$ cat src/rtl/ser_word_rx_if.sv
// Serial bit stream in, parallel word out with valid/ready and error pulses.
// master drives the serial line and consumes words; slave is the receiver.
interface ser_word_rx_if #(
    parameter int unsigned WIDTH = 4
);
    logic             sdi;
    logic             sen;
    logic [WIDTH-1:0] dout;
    logic             dvalid;
    logic             dready;
    logic             busy;
    logic             perr;
    logic             ferr;
    logic             ovr;

    modport master (
        output sdi, sen, dready,
        input  dout, dvalid, busy, perr, ferr, ovr
    );

    modport slave (
        input  sdi, sen, dready,
        output dout, dvalid, busy, perr, ferr, ovr
    );
endinterface

$ cat src/rtl/ser_word_rx.sv
// Start/data/parity/stop frame receiver feeding a one-entry valid/ready word buffer.
// Error pulses (perr, ferr, ovr) last one cycle and are raised on the stop-bit strobe.
module ser_word_rx #(
    parameter int unsigned WIDTH = 4
) (
    input logic          clk,
    input logic          rst,
    ser_word_rx_if.slave bus
);
    localparam int unsigned CntW = (WIDTH > 2) ? $clog2(WIDTH) : 1;

    typedef enum logic [1:0] {StIdle, StData, StParity, StStop} state_e;

    state_e           state_q, state_d;
    logic [WIDTH-1:0] shreg_q, shreg_d;
    logic [CntW-1:0]  cnt_q, cnt_d;
    logic             par_bad_q, par_bad_d;
    logic [WIDTH-1:0] dout_q, dout_d;
    logic             dvalid_q, dvalid_d;
    logic             perr_q, perr_d;
    logic             ferr_q, ferr_d;
    logic             ovr_q, ovr_d;
    logic             buf_free;
    logic             last_bit;

    // A word being drained this cycle frees the slot for a same-edge commit.
    assign buf_free = !dvalid_q || bus.dready;
    assign last_bit = (cnt_q == CntW'(WIDTH - 1));

    always_ff @(posedge clk or posedge rst) begin
        if (rst) begin
            state_q <= StIdle;
        end else begin
            state_q <= state_d;
        end
    end

    always_comb begin
        state_d = state_q;
        if (bus.sen) begin
            unique case (state_q)
                StIdle:   if (!bus.sdi) state_d = StData;
                StData:   if (last_bit) state_d = StParity;
                StParity: state_d = StStop;
                StStop:   state_d = StIdle;
                default:  state_d = StIdle;
            endcase
        end
    end

    always_comb begin
        shreg_d   = shreg_q;
        cnt_d     = cnt_q;
        par_bad_d = par_bad_q;
        dout_d    = dout_q;
        dvalid_d  = dvalid_q && !bus.dready;
        perr_d    = 1'b0;
        ferr_d    = 1'b0;
        ovr_d     = 1'b0;
        if (bus.sen) begin
            unique case (state_q)
                StIdle: begin
                    if (!bus.sdi) cnt_d = '0;
                end
                StData: begin
                    shreg_d = {shreg_q[WIDTH-2:0], bus.sdi};
                    cnt_d   = cnt_q + 1'b1;
                end
                StParity: begin
                    par_bad_d = (^shreg_q) ^ bus.sdi;
                end
                StStop: begin
                    if (!bus.sdi) begin
                        ferr_d = 1'b1;
                    end else if (par_bad_q) begin
                        perr_d = 1'b1;
                    end else if (buf_free) begin
                        dout_d   = shreg_q;
                        dvalid_d = 1'b1;
                    end else begin
                        ovr_d = 1'b1;
                    end
                end
                default: ;
            endcase
        end
    end

    always_ff @(posedge clk or posedge rst) begin
        if (rst) begin
            shreg_q   <= '0;
            cnt_q     <= '0;
            par_bad_q <= 1'b0;
            dout_q    <= '0;
            dvalid_q  <= 1'b0;
            perr_q    <= 1'b0;
            ferr_q    <= 1'b0;
            ovr_q     <= 1'b0;
        end else begin
            shreg_q   <= shreg_d;
            cnt_q     <= cnt_d;
            par_bad_q <= par_bad_d;
            dout_q    <= dout_d;
            dvalid_q  <= dvalid_d;
            perr_q    <= perr_d;
            ferr_q    <= ferr_d;
            ovr_q     <= ovr_d;
        end
    end

    assign bus.dout   = dout_q;
    assign bus.dvalid = dvalid_q;
    assign bus.busy   = (state_q != StIdle);
    assign bus.perr   = perr_q;
    assign bus.ferr   = ferr_q;
    assign bus.ovr    = ovr_q;
endmodule

$ cat src/flat_wrapper.sv
// flat-port wrapper written by rule: the top's interface ports become plain ports
module ser_word_rx_flat 
#(
    parameter int unsigned WIDTH = 4
)
  (clk, rst, bus_sdi, bus_sen, bus_dready, bus_dout, bus_dvalid, bus_busy, bus_perr, bus_ferr, bus_ovr);
  ser_word_rx_if #(.WIDTH(WIDTH)) bus_i ();
  input logic clk;
  input logic rst;
  input wire logic [$bits(bus_i.sdi)-1:0] bus_sdi;
  input wire logic [$bits(bus_i.sen)-1:0] bus_sen;
  input wire logic [$bits(bus_i.dready)-1:0] bus_dready;
  output wire logic [$bits(bus_i.dout)-1:0] bus_dout;
  output wire logic [$bits(bus_i.dvalid)-1:0] bus_dvalid;
  output wire logic [$bits(bus_i.busy)-1:0] bus_busy;
  output wire logic [$bits(bus_i.perr)-1:0] bus_perr;
  output wire logic [$bits(bus_i.ferr)-1:0] bus_ferr;
  output wire logic [$bits(bus_i.ovr)-1:0] bus_ovr;
  assign bus_i.sdi = bus_sdi;
  assign bus_i.sen = bus_sen;
  assign bus_i.dready = bus_dready;
  assign bus_dout = bus_i.dout;
  assign bus_dvalid = bus_i.dvalid;
  assign bus_busy = bus_i.busy;
  assign bus_perr = bus_i.perr;
  assign bus_ferr = bus_i.ferr;
  assign bus_ovr = bus_i.ovr;
  ser_word_rx #(.WIDTH(WIDTH)) u_core (.clk(clk), .rst(rst), .bus(bus_i));
endmodule
$ cat config.mk
export PLATFORM = ihp-sg13g2
export DESIGN_NAME = ser_word_rx_flat
export DESIGN_NICKNAME = d
export VERILOG_FILES = /design/src/rtl/ser_word_rx_if.sv /design/src/rtl/ser_word_rx.sv /design/src/flat_wrapper.sv
export SDC_FILE = /design/constraint.sdc
export NUM_CORES = 1
export LEC_CHECK = 0
export ABC_CLOCK_PERIOD_IN_PS = 2200
export BUFFER_PORTS_ARGS = -buffer_cell sg13g2_buf_2
export CAP_MARGIN = 20
export CORE_AREA = 22 22 85 88
export CTS_BUF_LIST = sg13g2_buf_4
export DETAILED_ROUTE_END_ITERATION = 10
export DIE_AREA = 0 0 107 110
export PLACE_DENSITY_LB_ADDON = 0.3
export RECOVER_POWER = 50
export SYNTH_ARGS = -nofsm -noshare
export SYNTH_HDL_FRONTEND = slang
export SYNTH_SLANG_ARGS = --single-unit
$ cat constraint.sdc
create_clock -name clk -period 2.2 [get_ports clk]
set_clock_uncertainty 0.2 [all_clocks]
set_input_delay 0.11 -clock clk [delete_from_list [all_inputs] [get_ports clk]]
set_output_delay 0.11 -clock clk [all_outputs]
set_load 0.005 [all_outputs]
=== After elaboration in Yosys (flattened, before gate mapping) ===
Cells that the tools add are included.

* Bits in registers: 17
* Logic and storage cells: 53

* Add/subtract/negate cells: 1
* Equal/unequal tests: 6
* Multiplexer cells: 22
* Bitwise operators: 2
* Reductions and logical operators: 13

{| class="wikitable"
|+ Operators with widths
! kind !! number
|-
| 1-bit 2-to-1 mux || 17
|-
| 2-bit one-hot mux with 4 select lines || 1
|-
| 2-bit equality test, second input constant || 3
|-
| 2-bit 2-to-1 mux || 3
|-
| 3-bit AND reduction || 2
|-
| 5-bit AND reduction || 1
|-
| 2-bit one-hot mux with 2 select lines || 1
|-
| 2-bit AND reduction || 2
|-
| 2-bit nonzero test || 2
|-
| 4-bit parity || 1
|-
| 2-bit by 1-bit adder with 2-bit output, second input constant || 1
|-
| 2-bit by 1-bit equality test with 1-bit output, second input constant || 1
|-
| 1-bit zero test || 2
|-
| 2-bit zero test || 1
|-
| 2-bit by 1-bit inequality test with 1-bit output, second input constant || 1
|-
| 2-bit inequality test, second input constant || 1
|-
| 1-bit logical AND || 1
|-
| 1-bit logical OR || 1
|-
| 1-bit NOT || 1
|-
| 1-bit XOR || 1
|}

=== Longest topological paths before layout ===
Gate-level depths: netlist of the first run.

* Depth in word-level cells: 7
* Mapped depth: 5

=== Worst setup path before layout of the first run ===
OpenSTA, ideal clock, no wires.

* Path type: flip-flop to flip-flop
* Start point: register u_core.state_q[1]
* End point: register u_core.dout_q[1], in the netlist u_core.bus.dout[1]
* Data arrival time: 804 ps
* Required time: 1878 ps
* Slack: 1074 ps
* Stages on the path, launching flop included: 4
* Path buffers: 0
* Period minus slack after synthesis: 1126 ps
* Cell sequence: dfrbpq_1 > nand4_1 > nor3_2 > mux2_1

* Cells in the longest elaborated chain, start to end: 2

{| class="wikitable"
|+ RTL lines
! what !! RTL line !! text
|-
| start: declaration || ser_word_rx.sv:14 || <nowiki>state_e state_q, state_d;</nowiki>
|-
| start signal: assignment || ser_word_rx.sv:32 || <nowiki>state_q <= StIdle;</nowiki>
|-
| start signal: assignment || ser_word_rx.sv:34 || <nowiki>state_q <= state_d;</nowiki>
|-
| 2-bit equality test || ser_word_rx.sv:61 || <nowiki>unique case (state_q)</nowiki>
|-
| 5-bit AND reduction (no line) || n/a ||
|-
| end signal: assignment || ser_word_rx.sv:103 || <nowiki>dout_q <= dout_d;</nowiki>
|-
| end: declaration || ser_word_rx.sv:18 || <nowiki>logic [WIDTH-1:0] dout_q, dout_d;</nowiki>
|}

Every way passes these cells.
A chain may end at the register's enable or synchronous reset.

=== Final worst setup path of the first run ===
* Start point: input port bus_sen
* End point: register u_core.dout_q[1], in the netlist u_core.bus.dout[1]

* Cells in the longest elaborated chain, start to end: 1

{| class="wikitable"
|+ RTL lines
! what !! RTL line !! text
|-
| start: declaration || flat_wrapper.sv:11 || <nowiki>input wire logic [$bits(bus_i.sen)-1:0] bus_sen;</nowiki>
|-
| 5-bit AND reduction (no line) || n/a ||
|}

Every way passes these cells.

==> results of run 1 <==
==> cells in the mapped netlist <==
cell type / n
mux2_1: 7
nor2b_1: 2
xnor2_1: 3
nor2_1: 2
inv_1: 6
and2_1: 1
nor3_2: 1
and4_1: 1
or2_1: 2
nand3b_1: 1
nand2_1: 5
buf_8: 1
a21oi_1: 1
nand3_1: 1
xor2_1: 1
a22oi_1: 1
o21ai_1: 10
nand2b_1: 1
nand4_1: 1
dfrbpq_1: 17
==> report_power, final <==
group	internal, uW	switching, uW
clock network	87.4	73.3
logic	125	106
registers	571	56.1
==> cell usage in the layout (no fill, tap or decap) <==
cell,instances
dfrbpq_1,17
o21ai_1,10
inv_1,9
buf_2,9
buf_1,8
mux2_1,7
nand2_1,5
buf_4,5
xnor2_1,3
dlygate4sd3_1,3
nor2b_1,2
or2_1,2
nor2_1,2
nand3b_1,1
nand2b_1,1
a22oi_1,1
nand4_1,1
nor3_2,1
a21oi_1,1
and2_1,1
and4_1,1
nand3_1,1
xor2_1,1
==> through the flow <==
step | util, % | cells | total power [uW]
6_report | 39.8 | 92 | 1020
5_1_grt | 39.8 | 92 | 1080
4_1_cts | 40.0 | 92 | 1030
3_5_place_dp | 36.6 | 81 | 863
3_3_place_gp | 36.6 | 81 | 854
2_1_floorplan | - | 65 | 798
==> path summary, 6_finish.rpt <==
path / cells after the start / to
worst max-delay path: 5 / u_core.bus.dout[1]$_DFFE_PP0P_
worst min-delay path: 2 / u_core.shreg_q[1]$_DFFE_PP0P_
worst max register to register: 4 / u_core.shreg_q[1]$_DFFE_PP0P_
worst min register to register: 2 / u_core.bus.perr$_DFF_PP0_
max in group asynchronous: 3 / u_core.bus.dout[0]$_DFFE_PP0P_
min in group clk: 2 / u_core.bus.perr$_DFF_PP0_
==> sequential cells by signal, summed over array words and instances (netlist names) <==
name               count
u_core.bus.ovr         1
u_core.cnt_q           2
u_core.bus.ferr        1
u_core.bus.perr        1
u_core.bus.dout        4
u_core.shreg_q         4
u_core.bus.dvalid      1
u_core.par_bad_q       1
u_core.state_q         2
==> per-layer routing <==
metal / track usage, % / vias to the layer above / routed length, um
Metal4: 0 / 0 / 20
Metal5: 0 / - / 0
Metal3: 4.62 / 2 / 952
Metal2: 7.27 / 208 / 1120
Metal1: - / 283 / -
==> critical path, cell delays in order <==
cell,delay [ns]
dlygate4sd3_1,0.34
buf_2,0.10
nand4_1,0.20
nor3_2,0.21
mux2_1,0.20
==> cell type report <==
type	count	share of cell area (%)
flip-flops and latches	17	51.8
inverters	6	2.03
repair buffers	20	11.7
multi-input cells	41	28.9
clock buffers	5	4.51
clock inverters	3	1.02
==> kinds of logic (layout without fill, tap and decap cells) <==
group | Yosys count | count (layout) | share of synthesized area (%)
compound gates | 12 | 12 | 8.17
xor+xnor | 4 | 4 | 4.29
buf+inv | 7 | 34 | 4.16
flops | 17 | 17 | 61.5
mux | 7 | 7 | 9.38
simple gates | 18 | 18 | 12.5
==> what timing repair did <==
item,in CTS,in global routing
setup buffers,0,0
hold endpoints to repair,7,0
hold buffers,3,0
==> impl_metrics.env, run 1 <==
export IMPL_yosysSeqAreaShare_pct=61.5
export IMPL_die_area_mm2=0.0118
export IMPL_syn_num_nets=70
export IMPL_vdd_drop_max_mv=2.63
export IMPL_holdCritPathClass="in2async"
export IMPL_synth_cell_types=20
export IMPL_ys_ff_latch=17
export IMPL_postCtsResizedCells=0
export IMPL_multi_input_area_um2=464
export IMPL_outcome="complete, no violations"
export IMPL_total_leakage_power_uw=0.158
export IMPL_syn_inst=65
export IMPL_yosysWarnings=1
export IMPL_pre_cts_slack_ns=1.07
export IMPL_startpoint="bus_sen"
export IMPL_fin_nets=96
export IMPL_num_vias=493
export IMPL_io_buffer_count=13
export IMPL_final_critical_path_setup_slack_ns=0.901
export IMPL_r2r_start="u_core.state_q[1]$_DFFE_PP0P_"
export IMPL_place_hpwl_um=1560
export IMPL_antenna_found_initial=0
export IMPL_overflow=0
export IMPL_core_area_mm2=0.00404
export IMPL_design_area_mm2=0.00161
export IMPL_antenna_left=0
export IMPL_grt_max_degree=9
export IMPL_arrival_ns=1.17
export IMPL_die_h_um=110
export IMPL_power_density_mw_per_mm2=635
export IMPL_grt_pass1_vias=540
export IMPL_place_gp_congestion=0.477
export IMPL_avgSynthCellArea_um2=20.8
export IMPL_num_rows=17
export IMPL_worst_ep_required_time_ns=2.07
export IMPL_maxCapViolations=0
export IMPL_finalCriticalPeriod_ns=1.30
export IMPL_worst_pin_slew_ns=0.224
export IMPL_synth_cell_area_mm2=0.00135
export IMPL_vias_per_cell=5.36
export IMPL_max_slew_margin_rel_pct=91.1
export IMPL_seqCellArea_um2=833
export IMPL_floorplan_initialDensity_pct=33.5
export IMPL_grt_setup_unrepaired="no"
export IMPL_synth_area_top_cells="dfrbpq_1 (62%), mux2_1 (9.4%), o21ai_1 (6.7%)"
export IMPL_reg2reg_slack_ns=1.06
export IMPL_setup_violations=0
export IMPL_cts_sinks=17
export IMPL_routedWlPerCell_um=22.8
export IMPL_drc_errors=0
export IMPL_io_pins=14
export IMPL_n_fill_cell=264
export IMPL_hold_ws_ns=0.00213
export IMPL_drv_fanout=0
export IMPL_crit_type="in2reg"
export IMPL_cts_root_buf="buf_4"
export IMPL_yosysTopAreaCellShare_pct=61.5
export IMPL_dpl_cell_area_mm2=0.00148
export IMPL_grt_pass1_wl_um=3400
export IMPL_clk_pin_slew_ns=0.04
export IMPL_yosys_area_top_type="dfrbpq_1"
export IMPL_setup_tns_ns=0
export IMPL_n_antenna_cell=0
export IMPL_h_tree_depth=2
export IMPL_critPathLaunchType="input port"
export IMPL_die_w_um=107
export IMPL_nWellTaps=0
export IMPL_final_hold_violation_count=0
export IMPL_drt_initial_drc_count=22
export IMPL_drtPass1Iterations=4
export IMPL_fmax_mhz=770
export IMPL_fin_crit_sh_pct=59.0
export IMPL_clk_latency_ns=0.19
export IMPL_clock_path_buffers=2
export IMPL_path_max_fanout=7
export IMPL_cts_buffers=5
export IMPL_slew_viol_final=0
export IMPL_area_growth_syn_to_layout_pct=18.8
export IMPL_crit_path_end_kind="register"
export IMPL_grt_util_all_layers_pct=2.90
export IMPL_cts_tree="built"
export IMPL_wl_um=2090
export IMPL_drive_gt1_share_pct=16.3
Note: power is estimated with default switching activity, not from simulation.
==> run 2: changes to the inputs <==
--- a/config.mk
+++ b/config.mk
@@ -5,7 +5,7 @@
 export SDC_FILE = /design/constraint.sdc
 export NUM_CORES = 1
 export LEC_CHECK = 0
-export ABC_CLOCK_PERIOD_IN_PS = 2200
+export ABC_CLOCK_PERIOD_IN_PS = 1300
 export BUFFER_PORTS_ARGS = -buffer_cell sg13g2_buf_2
 export CAP_MARGIN = 20
 export CORE_AREA = 22 22 85 88
==> constraint.sdc (replaced) <==
create_clock -name clk -period 1.3 [get_ports clk]
set_clock_uncertainty 0.2 [all_clocks]
set_input_delay 0.065 -clock clk [delete_from_list [all_inputs] [get_ports clk]]
set_output_delay 0.065 -clock clk [all_outputs]
set_load 0.005 [all_outputs]
==> run 2 against run 1 <==
The run now ends with negative hold slack unresolved; largest cell class unchanged; via count is 2.8% higher; cell count rose by 7.6%; largest power group unchanged; sequential power is 69% higher; power is 68% higher; routed wire length shrank 0.29%; combinational power up 68%; design area rose by 5.5%; flip-flop and latch count unchanged; clock power increased by 69%.
==> impl_metrics.env, run 2 (same netlist as run 1, synthesis figures left out) <==
export IMPL_drc_errors=0
export IMPL_fmax_mhz=794
export IMPL_crit_chain="buf_2 -> dlygate4sd3_1 -> inv_2 -> o21ai_1 -> dlygate4sd3_1 -> o21ai_1"
export IMPL_routedWlPerCell_um=21.1
export IMPL_place_gp_congestion=0.475
export IMPL_worst_ep_required_time_ns=1.16
export IMPL_setup_tns_ns=0
export IMPL_postLayoutCoreUtil_pct=42.0
export IMPL_critPathLaunchType="input port"
export IMPL_crit_path_end_kind="register"
export IMPL_num_vias=507
export IMPL_cts_root_buf="buf_4"
export IMPL_crit_family="buffers and inverters"
export IMPL_antenna_left=0
export IMPL_grt_util_all_layers_pct=2.83
export IMPL_vdd_drop_max_mv=6.49
export IMPL_die_area_mm2=0.0118
export IMPL_critical_path_depth=6
export IMPL_overflow=0
export IMPL_clk_pin_slew_ns=0.04
export IMPL_seqCellArea_um2=833
export IMPL_nWellTaps=0
export IMPL_outcome="finished with violations"
export IMPL_drive_gt1_share_pct=11.1
export IMPL_grt_pass1_wl_um=3430
export IMPL_die_h_um=110
export IMPL_grt_pass1_vias=575
export IMPL_core_area_mm2=0.00404
export IMPL_worst_pin_slew_ns=0.214
export IMPL_grt_max_degree=9
export IMPL_max_slew_margin_rel_pct=91.5
export IMPL_sw_frac_of_total_pct=22.7
export IMPL_p_comb_share_pct=22.6
export IMPL_area_growth_syn_to_layout_pct=25.3
export IMPL_hold_ws_ns=-0.00622
export IMPL_reg2reg_slack_ns=0.07
export IMPL_num_rows=17
export IMPL_antenna_found_initial=0
export IMPL_n_antenna_cell=0
export IMPL_fin_crit_sh_pct=96.9
export IMPL_setup_violations=0
export IMPL_endpoint="u_core.state_q[0]$_DFFE_PP0P_"
export IMPL_power_frac_seq_pct=61.5
export IMPL_h_tree_depth=2
export IMPL_n_fill_cell=269
export IMPL_drv_fanout=0
export IMPL_cts_sinks=17
export IMPL_cts_tree="built"
export IMPL_maxCapViolations=0
export IMPL_finalCriticalPeriod_ns=1.26
export IMPL_finalPower_uw=1720
export IMPL_die_w_um=107
export IMPL_grt_setup_unrepaired="yes"
export IMPL_slew_viol_final=0
export IMPL_power_density_mw_per_mm2=1010
export IMPL_io_pins=14
export IMPL_p_clk_share_pct=15.8
export IMPL_multi_input_area_um2=464
export IMPL_fin_nets=103
export IMPL_slowest_stage="dlygate4sd3_1"
export IMPL_drtPass1Iterations=4
export IMPL_final_common_cell="dfrbpq_1"
export IMPL_wl_um=2090
export IMPL_cts_buffers=5
export IMPL_arrival_ns=1.12
export IMPL_crit_type="in2reg"
export IMPL_path_max_fanout=4
export IMPL_netSwitchingPower_uw=389
export IMPL_floorplan_initialDensity_pct=33.5
export IMPL_reg2reg_depth=4
export IMPL_clock_path_buffers=2
export IMPL_violations="negative hold slack"
export IMPL_timing_rr_end="u_core.bus.ovr$_DFF_PP0_"
export IMPL_place_hpwl_um=1480
export IMPL_total_leakage_power_uw=0.151
export IMPL_power_internal_uw=1330
export IMPL_holdCritPathClass="in2reg"
export IMPL_clk_latency_ns=0.18
export IMPL_startpoint="bus_sdi"
export IMPL_slowest_delay_ns=0.39
export IMPL_vias_per_cell=5.12
export IMPL_layout_common_cells="dfrbpq_1 (17), buf_1 (15), o21ai_1 (10)"
export IMPL_cp_num_buf_inv=4
export IMPL_final_hold_violation_count=1
export IMPL_drt_initial_drc_count=24
export IMPL_io_buffer_count=13
export IMPL_r2r_start="u_core.state_q[0]$_DFFE_PP0P_"
## run 2: cell types whose count changed in the layout (fill, tap and decap cells not counted), sizes merged
cell         previous run  this run
dlygate4sd3             3         8
buf                    22        24
## run 2: through the flow
step	cells	cell area, um2	setup WS [ns]
3_3_place_gp	81	1480	0.205
4_1_cts	97	1700	0.00544
6_report	99	1700	0.0401
3_5_place_dp	81	1480	0.193
5_1_grt	99	1700	-0.00878
2_1_floorplan	65	1350	0.174
## run 2: final cells by class
| type | instances | share of cell area [%] |
|---|---|---|
| Timing Repair Buffer | 27 | 16.3 |
| Clock buffer | 5 | 4.28 |
| Clock inverter | 3 | 0.963 |
| Multi-Input combinational cell | 41 | 27.4 |
| Inverter | 6 | 2.03 |
| Sequential cell | 17 | 49.1 |
## run 2: repair_timing
item / in CTS / in global routing
hold buffers: 8 / 0
hold endpoints to repair: 11 / 0
setup buffers: 0 / 2
endpoints found under the setup margin: 0 / 4
resized for setup: 0 / 1
## run 2: worst min-delay path by stage
| stage | to | slack [ns] | start | depth (start not counted) |
|---|---|---|---|---|
| 4_1_cts | u_core.bus.dvalid$_DFF_PP0_ | 0.006 | bus_sdi | 4 |
| 6_report | u_core.bus.dvalid$_DFF_PP0_ | -0.006 | bus_sdi | 4 |
| 2_1_floorplan | u_core.bus.ferr$_DFF_PP0_ | -0.03 | bus_sen | 1 |
| 5_1_grt | u_core.bus.dvalid$_DFF_PP0_ | 0.02 | bus_sdi | 4 |
| 3_3_place_gp | u_core.bus.ovr$_DFF_PP0_ | 0.08 | bus_dready | 3 |
| 3_5_place_dp | u_core.bus.ovr$_DFF_PP0_ | 0.08 | bus_dready | 3 |
## run 2: tightest hold or removal path, delay by kind of cell
kind | cells | cell delay [ns]
buffers and inverters | 1 | 0.07
AND/OR/NAND/NOR | 3 | 0.21
## run 2: per-layer routing
metal | wire [um] | track usage, %
Metal2 | 1130 | 6.74
Metal3 | 952 | 4.78
Metal4 | 2 | 0
Metal5 | 0 | 0
## run 2: power groups by stage
stage	Combinational [uW]	Clock, uW	Sequential [uW]
after floorplan	291	0	1060
after global placement	383	0	1070
after detailed placement	387	0	1070
after CTS	408	275	1060
after global routing	435	306	1080
final	389	272	1060
==> run 3: changes to the inputs <==
--- a/config.mk
+++ b/config.mk
@@ -12,7 +12,7 @@
 export CTS_BUF_LIST = sg13g2_buf_4
 export DETAILED_ROUTE_END_ITERATION = 10
 export DIE_AREA = 0 0 107 110
-export PLACE_DENSITY_LB_ADDON = 0.3
+export PLACE_DENSITY = 0.56
 export RECOVER_POWER = 50
 export SYNTH_ARGS = -nofsm -noshare
 export SYNTH_HDL_FRONTEND = slang
==> run 3 against run 2 <==
The run still ends with negative hold slack unresolved; critical path depth is 2 lower; register-to-register slack better by 0.02 ns; non-clock buffer count is 4 lower; clock-buffer cell count stayed put; maximum frequency is 3.8% higher; via count is 3.7% higher; cell count is 4.0% lower; die area stayed put; worst hold slack worse by 0.0041 ns; utilization is 0.99 points lower; routed wire length is 0.86% lower; critical path type is now reg2reg.
==> impl_metrics.env, run 3 (same netlist as run 1, synthesis figures left out) <==
export IMPL_crit_chain="buf_1 -> o21ai_1 -> dlygate4sd3_1 -> o21ai_1"
export IMPL_fmax_mhz=824
export IMPL_grt_util_all_layers_pct=2.83
export IMPL_wl_um=2070
export IMPL_overflow=0
export IMPL_final_common_cell="dfrbpq_1"
export IMPL_hold_ws_ns=-0.0103
export IMPL_clock_path_buffers=2
export IMPL_slowest_delay_ns=0.38
export IMPL_io_buffer_count=13
export IMPL_setup_violations=0
export IMPL_io_pins=14
export IMPL_n_antenna_cell=0
export IMPL_antenna_found_initial=0
export IMPL_design_area_mm2=0.00166
export IMPL_nWellTaps=0
export IMPL_pre_cts_slack_ns=0.175
export IMPL_clk_latency_ns=0.18
export IMPL_h_tree_depth=2
export IMPL_crit_path_end_kind="register"
export IMPL_final_critical_path_setup_slack_ns=0.0867
export IMPL_crit_type="reg2reg"
export IMPL_drc_errors=0
export IMPL_critPathLaunchType="register"
export IMPL_cts_tree="built"
export IMPL_floorplan_initialDensity_pct=33.5
export IMPL_cts_sinks=17
export IMPL_clk_pin_slew_ns=0.04
export IMPL_area_growth_syn_to_layout_pct=22.4
export IMPL_power_density_mw_per_mm2=1040
export IMPL_max_slew_margin_rel_pct=90.9
export IMPL_path_common_cell="o21ai_1"
export IMPL_slew_viol_final=0
export IMPL_grt_pass1_wl_um=3510
export IMPL_grt_pass1_vias=576
export IMPL_die_area_mm2=0.0118
export IMPL_fin_crit_sh_pct=93.3
export IMPL_vdd_drop_max_mv=7.01
export IMPL_total_leakage_power_uw=0.153
export IMPL_crit_family="buffers and inverters"
export IMPL_drtPass1Iterations=4
export IMPL_arrival_ns=1.07
export IMPL_routedWlPerCell_um=21.8
export IMPL_holdCritPathClass="in2reg"
export IMPL_drive_gt1_share_pct=16.8
export IMPL_place_gp_congestion=0.464
export IMPL_place_hpwl_um=1530
export IMPL_path_max_fanout=8
export IMPL_grt_max_degree=9
export IMPL_dpl_cell_area_mm2=0.00148
export IMPL_num_rows=17
export IMPL_drt_initial_drc_count=20
export IMPL_setup_tns_ns=0
export IMPL_final_hold_violation_count=1
export IMPL_cts_buffers=5
export IMPL_fin_nets=99
export IMPL_layout_common_cells="dfrbpq_1 (16), o21ai_1 (10), buf_1 (9)"
export IMPL_worst_ep_required_time_ns=1.15
export IMPL_vias_per_cell=5.54
export IMPL_die_h_um=110
export IMPL_maxCapViolations=0
export IMPL_core_area_mm2=0.00404
export IMPL_antenna_left=0
export IMPL_finalCriticalPeriod_ns=1.21
export IMPL_num_vias=526
export IMPL_worst_pin_slew_ns=0.228
export IMPL_cts_root_buf="buf_4"
export IMPL_slowest_stage="dlygate4sd3_1"
export IMPL_grt_setup_unrepaired="no"
export IMPL_drv_fanout=0
export IMPL_violations="negative hold slack"
export IMPL_outcome="finished with violations"
export IMPL_die_w_um=107
export IMPL_cp_num_buf_inv=2
## run 3: cell count changes in the layout (fill, tap and decap cells not counted)
| cell | previous run | this run |
|---|---|---|
| buf_1 | 15 | 9 |
| dfrbpq_2 | 0 | 1 |
| dlygate4sd3_1 | 8 | 5 |
| buf_2 | 4 | 8 |
| dlygate4sd2_1 | 0 | 1 |
| dfrbpq_1 | 17 | 16 |
## run 3: worst paths after layout
path	depth (start not counted)	slack [ns]	to	start
min	4	-0.01	u_core.bus.ovr$_DFF_PP0_	bus_sdi
max reg2reg	4	0.09	u_core.state_q[0]$_DFFE_PP0P_	u_core.state_q[1]$_DFFE_PP0P_
min in group asynchronous	2	0.02	u_core.shreg_q[3]$_DFFE_PP0P_	rst
min reg2reg	2	0.11	u_core.bus.perr$_DFF_PP0_	u_core.par_bad_q$_DFFE_PP0P_
max	4	0.09	u_core.state_q[0]$_DFFE_PP0P_	u_core.state_q[1]$_DFFE_PP0P_
max in group asynchronous	3	0.58	u_core.bus.dout[0]$_DFFE_PP0P_	rst
## run 3: metal layers
layer   global-route usage (%)  vias up  wire, um
Metal5                       0        -         0
Metal4                       0        0         9
Metal3                    4.62        4       989
Metal2                    6.94      231      1070
Metal1                       -      291         -
## run 3: metrics by stage
| stage | instances | utilization (%) | total power [uW] | hold slack [ns] |
|---|---|---|---|---|
| global placement | 81 | 36.6 | 1450 | 0.0797 |
| floorplan | 65 | - | 1350 | -0.0300 |
| global route | 95 | 41.0 | 1840 | 0.0134 |
| finish | 95 | 41.0 | 1730 | -0.0103 |
| CTS | 96 | 41.6 | 1750 | 0.00527 |
| detailed placement | 81 | 36.6 | 1460 | 0.0801 |
## run 3: power breakdown
group | internal (uW) | switching, uW | total [uW]
logic | 222 | 178 | 400
clock network | 148 | 119 | 267
registers | 970 | 92.3 | 1060
## run 3: what timing repair did
| item | in CTS | in global routing |
|---|---|---|
| hold buffers | 7 | 0 |
| endpoints found under the setup margin | 0 | 2 |
| setup buffers | 0 | 0 |
| resized for setup | 0 | 3 |
| endpoints found under the hold margin | 8 | 0 |
## run 3: worst register-to-register path, stage delays in order (launching register included)
cell,delay [ns]
dfrbpq_1,0.19
buf_1,0.15
o21ai_1,0.08
dlygate4sd3_1,0.38
o21ai_1,0.08
## run 3: layout make-up
cell class	instances	area, um2
fill	270	2380
timing repair buffer	23	234
inverter	6	34.5
clock inverter	3	16.3
sequential	17	835
clock buffer	5	72.6
multi-input combinational	41	464
